$ cat config.mk
export PLATFORM = asap7
export DESIGN_NAME = gray_conv_arbiter
export DESIGN_NICKNAME = d
export VERILOG_FILES = /design/src/rtl/gray_pkg.sv /design/src/rtl/rr_pick.sv /design/src/rtl/gray_conv_arbiter.sv
export SDC_FILE = /design/constraint.sdc
export NUM_CORES = 1
export LEC_CHECK = 0
export BUFFER_PORTS_ARGS = -buffer_cell BUFx2_ASAP7_75t_R
export CAP_MARGIN = 15
export CORE_MARGIN = 1
export CORE_UTILIZATION = 49
export CORNER = BC
export CTS_BUF_LIST = BUFx16f_ASAP7_75t_R
export CTS_CLUSTER_SIZE = 16
export DETAILED_ROUTE_END_ITERATION = 12
export PLACE_DENSITY = 0.88
export SLEW_MARGIN = 20
export SYNTH_ARGS = -nofsm -noshare
export SYNTH_HDL_FRONTEND = slang
export SYNTH_SLANG_ARGS = --single-unit
$ cat constraint.sdc
# times in ps, capacitances in fF
create_clock -name clk -period 220 [get_ports clk]
set_input_delay 44 -clock clk [delete_from_list [all_inputs] [get_ports clk]]
set_output_delay 44 -clock clk [all_outputs]
set_load 1 [all_outputs]
$ cat src/rtl/gray_pkg.sv
// Shared types and defaults for the Gray-code conversion arbiter.
// Holds the two-state output FSM encoding and the default requester count and code width.
package gray_pkg;

  localparam int GRAY_N_DEFAULT = 4;
  localparam int GRAY_W_DEFAULT = 4;

  typedef enum logic {
    EMPTY = 1'b0,
    FULL  = 1'b1
  } gray_state_e;

endpackage

$ cat src/rtl/rr_pick.sv
// Combinational round-robin picker: searches from (last_i+1) mod N upward
// and returns the first asserted request as a one-hot vector and as an index.
module rr_pick
  import gray_pkg::*;
#(
  parameter int N = GRAY_N_DEFAULT
) (
  input  logic [N-1:0] req_i,
  input  logic [2:0]   last_i,
  output logic [N-1:0] winner_o,
  output logic [2:0]   index_o
);

  logic [3:0] cand;
  logic       found;

  always_comb begin
    winner_o = '0;
    index_o  = '0;
    found    = 1'b0;
    cand     = '0;
    for (int k = 1; k <= N; k++) begin
      // last_i < N, so one subtraction is enough to wrap the candidate.
      cand = {1'b0, last_i} + 4'(k);
      if (cand >= 4'(N)) cand = cand - 4'(N);
      for (int j = 0; j < N; j++) begin
        if (!found && req_i[j] && (cand == 4'(j))) begin
          winner_o[j] = 1'b1;
          index_o     = 3'(j);
          found       = 1'b1;
        end
      end
    end
  end

endmodule

$ cat src/rtl/gray_conv_arbiter.sv
// Round-robin arbitrated binary-to-Gray converter with a one-entry output register.
// Optional handshake counter output conv_count is enabled by GRAY_CONV_ARBITER_STATS_EN.
module gray_conv_arbiter
  import gray_pkg::*;
#(
  parameter int N = GRAY_N_DEFAULT,
  parameter int W = GRAY_W_DEFAULT
) (
  input  logic           clk,
  input  logic           rst,
  input  logic [N-1:0]   req,
  input  logic [N*W-1:0] bin_in,
  output logic [N-1:0]   gnt,
  output logic           out_valid,
  input  logic           out_ready,
  output logic [W-1:0]   gray_out,
  output logic [2:0]     out_id
`ifdef GRAY_CONV_ARBITER_STATS_EN
  ,
  output logic [15:0]    conv_count
`endif
);

  gray_state_e  state_q, state_d;
  logic [2:0]   last_q;
  logic [W-1:0] gray_q;
  logic [2:0]   id_q;

  logic [N-1:0] winner;
  logic [2:0]   win_idx;
  logic         load;
  logic [W-1:0] bin_sel;
  logic [W-1:0] gray_d;

  rr_pick #(.N(N)) u_pick (
    .req_i    (req),
    .last_i   (last_q),
    .winner_o (winner),
    .index_o  (win_idx)
  );

  // Loading while FULL is only legal when the current result drains this edge.
  assign load = !rst && (|req) && ((state_q == EMPTY) || out_ready);

  always_comb begin
    bin_sel = '0;
    for (int i = 0; i < N; i++) begin
      if (winner[i]) bin_sel = bin_sel | bin_in[i*W +: W];
    end
  end

  // Slice index 0 is the MSB, i.e. bit W-1 of the packed vector.
  for (genvar gi = 0; gi < W; gi++) begin : g_gray
    if (gi == 0) begin : g_msb
      assign gray_d[W-1] = bin_sel[W-1];
    end else begin : g_xor
      assign gray_d[W-1-gi] = bin_sel[W-gi] ^ bin_sel[W-1-gi];
    end
  end

  always_ff @(posedge clk) begin
    if (rst) state_q <= EMPTY;
    else     state_q <= state_d;
  end

  always_comb begin
    state_d = state_q;
    case (state_q)
      EMPTY:   if (load) state_d = FULL;
      FULL:    if (out_ready && !load) state_d = EMPTY;
      default: state_d = EMPTY;
    endcase
  end

  always_comb begin
    out_valid = (state_q == FULL);
    gnt       = load ? winner : '0;
  end

  always_ff @(posedge clk) begin
    if (rst) begin
      gray_q <= '0;
      id_q   <= '0;
      last_q <= 3'(N - 1);
    end else if (load) begin
      gray_q <= gray_d;
      id_q   <= win_idx;
      last_q <= win_idx;
    end
  end

  assign gray_out = gray_q;
  assign out_id   = id_q;

`ifdef GRAY_CONV_ARBITER_STATS_EN
  logic [15:0] conv_count_q;

  always_ff @(posedge clk) begin
    if (rst) begin
      conv_count_q <= '0;
    end else if (out_valid && out_ready && (conv_count_q != 16'hFFFF)) begin
      conv_count_q <= conv_count_q + 16'd1;
    end
  end

  assign conv_count = conv_count_q;
`endif

endmodule

==> impl_results.md, run 1 <==
- Site Rows: 17
- Min Tclk post-route: 215.9 ps
- Vias in the first global route: 1,063
- Fmax: 4631 MHz
- Area of the multi-input gates: 7.421 um2
- Initial Util: 52.15%
- Slew Limit Fails: 0
- Core Box Area: 22.06 um2
- Inserted Clock Buffers: 3
- Cells after Synth: 97
- Netlist cell types: 26
- Clk slew on worst S/H paths: 6 ps
- Total wire length: 274 um
- Hold Path Class: input port to register
- Worst-path fanout max: 9
- Mapped Avg Cell Area: 0.1186 um2
- Vias post-DR: 1,045
- Clk sinks: 9
- Initial DRC count: 27
- Nets: 155
- Die area: 46.85 um2
- First-pass GRT wire length: 453 um
- Final Wtd Congestion: 0.4776
- Area grow syn2layout: 34.72%
- Leak: 9.643 nW
- GRT Util Overall: 7.445%
- Mapped Area: 11.50 um2
- Post-DRT Antenna Nets: 0
- Kind of critical path: input port to output pin
- Worst Max-Slew Pin Slew: 50.20 ps
- Arr. time, crit path: 172 ps
- WL/cell: 1.661 um
- H-tree levels: 1
- Syn Nets: 120
- Post-route cell area: 15.50 um2
- Root Buffer: BUFx16f
- Commonest non-fill, non-tap cell in the layout: BUFx2
- Hold WS: 32.16 ps
- Setup crit start kind: input port
- DRC: 0
- Post-route setup slack: 4.055 ps
- Run status: finished clean
- Final Cycle Share: 98.16%
- Skew-Pair Late Insertion Delay: 27 ps
- Register bit total from synthesis: 9
- Final setup fails: 0
- Critical path capture point type: output pin
- Final setup TNS: 0 ps
- Antenna Cells: 0
- Final hold vios: 0
- Remaining Overflow, GRT: 0
- Power Dens Cells: 23,590 mW/mm2
- CTS tree: built
- Ratio of cells with drive above 1 in the final layout: 54.96%
- WL M3: 142 um
- Die Y: 6.845 um
- Share of Yosys cell area claimed by the top area cell type: 22.81%
- Max Clock Skew: 0.8269 ps
- CTS Hold Bufs: 0
- Synth warn: 1
- Req. time, crit path: 176 ps
- Setup WS pre-CTS: 4.738 ps
- Top cells by area, synth: DFFHQNx1 23%, OA211x2 9.1%, AND2x2 6.8%
- Area leader, netlist: DFFHQNx1
- WL M4: 22 um
- Via density: 6.333
- RSZ-0062 raised after global routing: false
- Num ports: 35
- Sequential-to-total area share from yosys stat: 22.81%
- Number of max-cap violations: 0
- Relative slew slack: 84.31%
- Register area: 2.639 um2
- Pre-antenna DRT Iters: 3
- CTS Buffer Depth: 2
- Max IR drop VDD: 10,400 uV
- Largest net degree at the start of global routing: 10
- Wl on M2: 90 um
- FILL cells: 136
- Commonest non-fill, non-tap cells in the layout: 33 x BUFx2, 12 x INVx1, 9 x OA211x2, 9 x AND2x2
- Placed Area: 14.22 um2
- IO Port Bufs: 33
- Dpl hpwl: 219.7 um
- Die width: 6.845 um
[layout make-up]
| class | count | share of cell area, % |
|---|---|---|
| timing repair buffer | 38 | 18.34 |
| clock buffer | 3 | 6.209 |
| tie | 1 | 0.2822 |
| inverter | 12 | 3.575 |
| tap | 34 | 6.397 |
| clock inverter | 1 | 0.2822 |
| multi-input combinational | 67 | 47.88 |
| sequential | 9 | 17.03 |
[synth_stat cells, drive strengths merged]
cell and number:
TIELO 1, AOI21 4, INV 12, AO32 4
NOR2 9, OAI21 4, OA22 1, OA31 1
OR3 3, AND2 9, OR4 4, AO222 1
XNOR2 2, OA21 5, DFFHQN 9, AOI211 3
OR2 1, OA211 9, AND3 4, BUF 8
AO21 3
[cell families after synthesis]
family,count (synthesis),synth area share (%)
flip-flops,9,22.81
AND/OR/NAND/NOR,30,24.08
XOR/XNOR,2,3.042
AO/OA/AOI/OAI,35,37.39
buffers and inverters,20,12.29
other,1,0.3802
[state kept, by name, summed over array words and instances, names as in the netlist]
register and flops:
out_valid 1, last_q 2, gray_out 4, out_id 2
[power by group]
group | total [mW] | internal [mW] | leakage, nW | switching [mW]
clock network | 0.159 | 0.125 | 0.995 | 0.0340
registers | 0.0876 | 0.0784 | 1.42 | 0.00924
logic | 0.119 | 0.0622 | 7.23 | 0.0571
total | 0.366 | 0.265 | 9.64 | 0.100
[stage by stage]
stage	std cells	util, %	power [mW]
after floorplan	97	-	0.1786
after global placement	158	64.44	0.1988
after detailed placement	158	64.44	0.2013
after CTS	162	69.07	0.3604
after global routing	165	70.26	0.3756
final	165	70.26	0.3657
[path summary, 6_finish.rpt]
path / from / end / slack, ps / depth (start not counted)
worst max-delay path: req[1] / gnt[0] / 4 / 5
worst min-delay path: rst / out_id[0] / 32 / 2
worst max register to register: last_q[1] / gray_out[2] / 15 / 7
worst min register to register: out_id[0] / out_id[0] / 40 / 1
[repair_timing]
| item | CTS | global route |
|---|---|---|
| setup endpoints to repair | 1 | 1 |
| resized for setup | 1 | 0 |
| setup buffers | 0 | 3 |
[routing by layer]
| layer | GRT usage, % | part of all wire [%] |
|---|---|---|
| M5 | 4.553 | 6.6 |
| M4 | 2.316 | 8.0 |
| M2 | 13.96 | 33 |
| M7 | 0 | 0 |
| M6 | 0 | 0 |
| M3 | 15.46 | 52 |
[worst max-delay path, cell delays in order]
cell and delay (ps):
BUFx2 22, OR4x1 33, OA211x2 38, AND2x2 20, BUFx2 13
(Power assumes the default switching activity.)
==> inputs of run 2 (changes only) <==
--- a/config.mk
+++ b/config.mk
@@ -6,13 +6,14 @@
 export NUM_CORES = 1
 export LEC_CHECK = 0
+export ABC_AREA = 1
 export BUFFER_PORTS_ARGS = -buffer_cell BUFx2_ASAP7_75t_R
 export CAP_MARGIN = 15
 export CORE_MARGIN = 1
-export CORE_UTILIZATION = 49
+export CORE_UTILIZATION = 53
 export CORNER = BC
 export CTS_BUF_LIST = BUFx16f_ASAP7_75t_R
 export CTS_CLUSTER_SIZE = 16
 export DETAILED_ROUTE_END_ITERATION = 12
-export PLACE_DENSITY = 0.88
+export PLACE_DENSITY = 0.9
 export SLEW_MARGIN = 20
 export SYNTH_ARGS = -nofsm -noshare
==> constraint.sdc (replaced) <==
# times in ps, capacitances in fF
create_clock -name clk -period 220 [get_ports clk]
set_input_delay 22 -clock clk [delete_from_list [all_inputs] [get_ports clk]]
set_output_delay 22 -clock clk [all_outputs]
set_load 1 [all_outputs]
==> run 2 against run 1 <==
The run now ends with negative setup slack unresolved. Combinational power rose to 3.7 times the previous value. Clock power up 3%. Via count up 37%. Count of clock-buffer cells in the layout unchanged. Core utilization up 18 points. Largest cell class unchanged. Wire length up 57%. Global-route usage up 1.7 points.
==> impl_results.md, run 2 <==
- Run status: complete, but fails checks
- Failing checks: negative setup slack
- Area of the multi-input gates: 11.90 um2
- Worst Max-Slew Pin Slew: 69.53 ps
- Register area: 2.624 um2
- Worst-path fanout max: 4
- Sequential-to-total area share from yosys stat: 16.84%
- Reg2reg setup slack: -72 ps
- Final hold vios: 0
- Min Tclk post-route: 291.6 ps
- Final core occ: 88.62%
- Critical path capture point type: register
- H-tree levels: 1
- Site Rows: 19
- Most used cell, CP: AOI21x1
- Relative slew slack: 78.27%
- CTS tree: built
- Kind of critical path: register to register
- Netlist cell types: 27
- Skew-Pair Late Insertion Delay: 28 ps
- Mapped Avg Cell Area: 0.1146 um2
- Crit path to: gray_out[1]
- Num ports: 35
- Initial Util: 56.83%
- Final Wtd Congestion: 0.5024
- Nets: 231
- Setup WS pre-CTS: -62.45 ps
- Reg-to-Reg End: gray_out[1]
- Arr. time, crit path: 308 ps
- Post-route setup slack: -71.61 ps
- Initial DRC count: 6
- Root Buffer: BUFx16f
- Share of Yosys cell area claimed by the top area cell type: 16.84%
- DRC: 0
- Die Y: 7.422 um
- Inserted Clock Buffers: 3
- Cell Chain, Critical Path: BUFx6f > BUFx3 > AND3x1 > INVx2 > NAND3x2 > NOR3x2 > NAND3x2 > NOR3x2 > AOI21x1 > BUFx3 > OAI21x1 > AOI21x1 > NAND2x2 > INVx2 > NAND2x1 > AOI21x1
- Via density: 5.824
- Ratio of cells with drive above 1 in the final layout: 57.00%
- Commonest non-fill, non-tap cells in the layout: 38 x BUFx3, 30 x BUFx2, 26 x INVx1, 14 x AOI21x1, 12 x NAND2x1
- Vias post-DR: 1,427
- Total wire length: 430 um
- Final Cycle Share: 132.5%
- Top cells by area, synth: DFFHQNx1 17%, AOI21x1 10%, NAND2x1 8.4%
- Commonest non-fill, non-tap cell in the layout: BUFx3
- RSZ-0062 raised after global routing: true
- First-pass GRT wire length: 645 um
- Core Box Area: 27.43 um2
- IO Port Bufs: 33
- Hold Path Class: input port to register
- Die width: 7.422 um
- Max IR drop VDD: 17,900 uV
- CTS Buffer Depth: 2
- Register bit total from synthesis: 9
- FILL cells: 88
- CP max-delay cell: DFFHQNx1
- Dpl hpwl: 278.6 um
- Syn Nets: 159
- Vias in the first global route: 1,410
- Mapped Area: 15.59 um2
- Most common cell in the netlist: INVx1
- Post-synth top cells: 27 x INVx1, 15 x NAND2x1, 14 x AOI21x1, 10 x OA21x2, 9 x DFFHQNx1
- Hold Crit Depth: 2
- CTS Hold Bufs: 0
- Antenna Cells: 0
- Remaining Overflow, GRT: 0
- WL/cell: 1.755 um
- Clk slew on worst S/H paths: 7 ps
- CP startpoint: last_q[1]
- Worst r2r path cells: 16
- Clk sinks: 9
- GRT Util Overall: 9.104%
- Final setup fails: 12
- Synth warn: 1
- Setup crit start kind: register
- FF-to-FF Start: last_q[1]
- Leak: 16.47 nW
- Slew Limit Fails: 0
- Pre-antenna DRT Iters: 2
- Area grow syn2layout: 55.94%
- Area leader, netlist: DFFHQNx1
- Power Dens Cells: 28,600 mW/mm2
- Post-synth ARST share: 0%
- Largest net degree at the start of global routing: 10
- Max Clock Skew: 1.068 ps
- Post-DRT Antenna Nets: 0
- Req. time, crit path: 237 ps
- Cells after Synth: 136
- Fmax: 3429 MHz
- Die area: 55.09 um2
- Largest register FFs: 4
- Max incr delay on CP: 46 ps
- Number of max-cap violations: 0
- Main synth FF type: DFFHQNx1
## run 2: changes by cell type in the layout (fill, tap and decap cells not counted), moves of 7 or more
cell     delta
AOI21x1    +10
BUFx3      +33
OA211x2     -8
AND2x2      -8
NAND2x1    +12
INVx1      +14
NAND2x2     +7
## run 2: kinds of logic after synthesis
family                    after synthesis  share of synthesized area (%)
and+or+nand+nor                        51                          42.10
AOI/OAI and AO/OA                      38                          27.13
buffers and inverters                  36                          12.54
DFF                                     9                          16.84
xor gates and xnor gates                1                          1.123
other                                   1                         0.2806
## run 2: layer usage
metal  wire (um)  vias up  share of wire, %  global-route usage [%]
M1             -      563                 -                       -
M2           155      760                36                   18.33
M3           219       84                51                   18.24
M4            41       20               9.5                   3.623
M5            14        0               3.3                   4.213
M6             0        0                 0                       0
M7             0        -                 0                       0
## run 2: where the power goes
group	switching (mW)	total (mW)	internal (mW)
logic	0.229	0.437	0.208
registers	0.00899	0.0951	0.0861
clock network	0.0377	0.163	0.125
## run 2: what timing repair did
action                                  CTS  global route
resized for setup                        17             4
pin swaps                                16            13
setup buffers                            12             6
gates cloned                              0             0
endpoints found under the setup margin   12            12
## run 2: how the worst min path moves through the flow
stage,start,endpoint,slack (ps)
final,rst,out_id[1],7
after global routing,rst,out_id[1],7
after CTS,rst,out_id[1],6
after detailed placement,rst,out_id[1],36
after global placement,rst,out_id[1],35
after floorplan,rst,out_id[0],17
## run 2: stage by stage
step	instance area [um2]	std cells	total power [mW]	hold WS [ps]	TNS [ps]
2_1_floorplan	15.59	136	0.3614	16.73	-394.4
3_3_place_gp	20.63	224	0.4486	34.95	-533.1
3_5_place_dp	20.63	224	0.4548	35.63	-587.9
4_1_cts	23.72	240	0.6742	5.928	-721.0
5_1_grt	24.30	245	0.7134	7.052	-834.1
6_report	24.30	245	0.6950	6.983	-719.5
## run 2: final cells by class
| class | count | area share, % |
|---|---|---|
| clock buffer | 3 | 3.959 |
| clock inverter | 1 | 0.2400 |
| inverter | 30 | 5.639 |
| multi-input combinational | 90 | 48.95 |
| sequential | 9 | 10.80 |
| tap | 38 | 4.559 |
| tie | 1 | 0.1800 |
| timing repair buffer | 73 | 25.67 |
## run 2: critical path, delay by kind of cell, from the launching register on
kind	cells	cell delay, ps
flops	1	46
buf+inv	5	72
simple gates	7	108
compound gates	4	48
==> inputs of run 3 (changes only) <==
CELL_PAD_IN_SITES_DETAIL_PLACEMENT = 0   (was default)
CELL_PAD_IN_SITES_GLOBAL_PLACEMENT = 2   (was default)
CORE_UTILIZATION = 32   (was 53)
==> run 3 against run 2 <==
The run still ends with negative setup slack unresolved. Via count fell by 8.2%. Flip-flop and latch count unchanged. Clock skew increased by 0.12 ps. Largest cell class unchanged. First-iteration DRC count increased by 67%. Clock power shrank 3%. Wire length shrank 17%. Highest routed layer unchanged. Combinational power fell by 2%. Power decreased by 2.0%.
==> impl_results.md, run 3 (synthesis gave the netlist of run 2 again) <==
- Run status: complete, but fails checks
- Failing checks: negative setup slack
- Number of max-cap violations: 0
- Inserted Clock Buffers: 3
- Req. time, crit path: 241 ps
- Area grow syn2layout: 60.34%
- Initial Util: 33.41%
- Max IR drop VDD: 5316 uV
- WL M3: 187 um
- First-pass GRT wire length: 596 um
- M2 Use GR: 11.05%
- Largest register FFs: 4
- Nets: 231
- Final Cycle Share: 127.1%
- Slew Limit Fails: 0
- Commonest non-fill, non-tap cells in the layout: 35 x BUFx3, 31 x BUFx2, 28 x INVx1, 14 x AOI21x1, 12 x NAND2x1
- Ratio of cells with drive above 1 in the final layout: 56.52%
- Min Tclk post-route: 279.6 ps
- Top Family by Delay on Critical Path: simple AND/OR/NAND/NOR gates
- Max incr delay on CP: 39 ps
- Wl on M2: 116 um
- Relative slew slack: 86.76%
- Core Box Area: 46.66 um2
- Leak: 16.77 nW
- WL/cell: 1.385 um
- Commonest non-fill, non-tap cell in the layout: BUFx3
- WP depth: 17
- Worst r2r path cells: 17
- DRC: 0
- Worst Max-Slew Pin Slew: 42.36 ps
- Initial DRC count: 10
- Post-DRT Antenna Nets: 0
- Vias post-DR: 1,310
- GR Layer Usage M4: 2.099%
- Reg-to-Reg End: gray_out[0]
- CTS tree: built
- Largest net degree at the start of global routing: 9
- Fmax: 3577 MHz
- Setup WS pre-CTS: -56.88 ps
- Clk slew on worst S/H paths: 6 ps
- Reg2reg setup slack: -60 ps
- Crit path to: gray_out[0]
- CTS Hold Bufs: 0
- Most used cell, CP: AOI21x1
- RSZ-0062 raised after global routing: true
- H-tree levels: 1
- Vias in the first global route: 1,367
- Final Wtd Congestion: 0.4966
- GR peak layer: M3
- Die width: 8.978 um
- Final hold vios: 0
- Hold WS: 7.752 ps
- Antenna Cells: 0
- Root Buffer: BUFx16f
- Pre-antenna DRT Iters: 3
- Cell Chain, Critical Path: BUFx6f > INVx4 > NAND3x2 > NAND2x2 > NOR3x2 > NAND3x2 > NOR3x2 > NAND3x2 > NOR3x2 > AOI21x1 > BUFx3 > OAI21x1 > AOI21x1 > NAND2x2 > BUFx6f > AOI21x1 > AOI21x1
- Site Rows: 25
- Post-route setup slack: -59.56 ps
- Num ports: 35
- Clk sinks: 9
- Critical path buffers and inverters: 4
- WL M4: 29 um
- Max Clock Skew: 1.193 ps
- Setup crit start kind: register
- Final setup fails: 12
- Kind of critical path: register to register
- CP max-delay cell: DFFHQNx1
- Die area: 80.60 um2
- Worst-path fanout max: 5
- Die Y: 8.978 um
- Critical path capture point type: register
- Hold Crit Depth: 2
- CP startpoint: last_q[0]
- FF-to-FF Start: last_q[0]
- M3 Use GR: 13.12%
- Skew-Pair Late Insertion Delay: 27 ps
- IO Port Bufs: 33
- Via density: 5.097
- GRT Util Overall: 5.932%
- Dpl hpwl: 298.1 um
- Hold Path Class: input port to register
- Remaining Overflow, GRT: 0
- Arr. time, crit path: 301 ps
- Total wire length: 356 um
- CTS Buffer Depth: 2
- Power Dens Cells: 27,250 mW/mm2
run 3: cell count changes in the layout (fill, tap and decap cells not counted), moves of 2 or more:
cell | before | now
INVx2 | 5 | 1
INVx1 | 26 | 28
INVx4 | 0 | 2
BUFx3 | 38 | 35
run 3: area by class of cell:
type,instances,area [um2]
fill,254,21.67
multi-input combinational,90,12.13
timing repair buffer,73,6.313
sequential,9,2.624
tap,50,1.458
inverter,30,1.414
clock buffer,3,0.9623
clock inverter,1,0.04374
tie,1,0.04374
run 3: through the flow:
| step | area [um2] | util [%] | instances | total power [mW] | setup TNS [ps] |
|---|---|---|---|---|---|
| after floorplan | 15.59 | - | 136 | 0.3614 | -394.4 |
| after global routing | 24.99 | 53.56 | 257 | 0.7050 | -740.8 |
| final | 24.99 | 53.56 | 257 | 0.6811 | -578.9 |
| after detailed placement | 20.98 | 44.97 | 236 | 0.4471 | -524.7 |
| after CTS | 24.26 | 52.00 | 252 | 0.6635 | -669.9 |
| after global placement | 20.98 | 44.97 | 236 | 0.4418 | -460.5 |
run 3: routing by layer:
metal  vias to the layer above  share of wire [%]
M6                           0                  0
M2                         670                 33
M7                           -                  0
M1                         561                  -
M4                          22                8.1
M3                          57                 53
M5                           0                6.2
run 3: worst min path at each step:
stage	start	endpoint
after floorplan	rst	out_id[0]
after global placement	rst	out_id[1]
after detailed placement	rst	out_id[0]
after CTS	rst	out_id[1]
after global routing	rst	out_id[0]
final	rst	out_id[1]
run 3: where the power goes:
part	total, mW	switching, mW	internal [mW]
registers	0.0930	0.00689	0.0862
clock network	0.158	0.0335	0.125
logic	0.430	0.224	0.206
run 3: timing repair:
item	CTS	global route
gates cloned	1	0
setup buffers	11	6
pin swaps	15	19
gates resized for setup	21	6
endpoints found under the setup margin	12	12
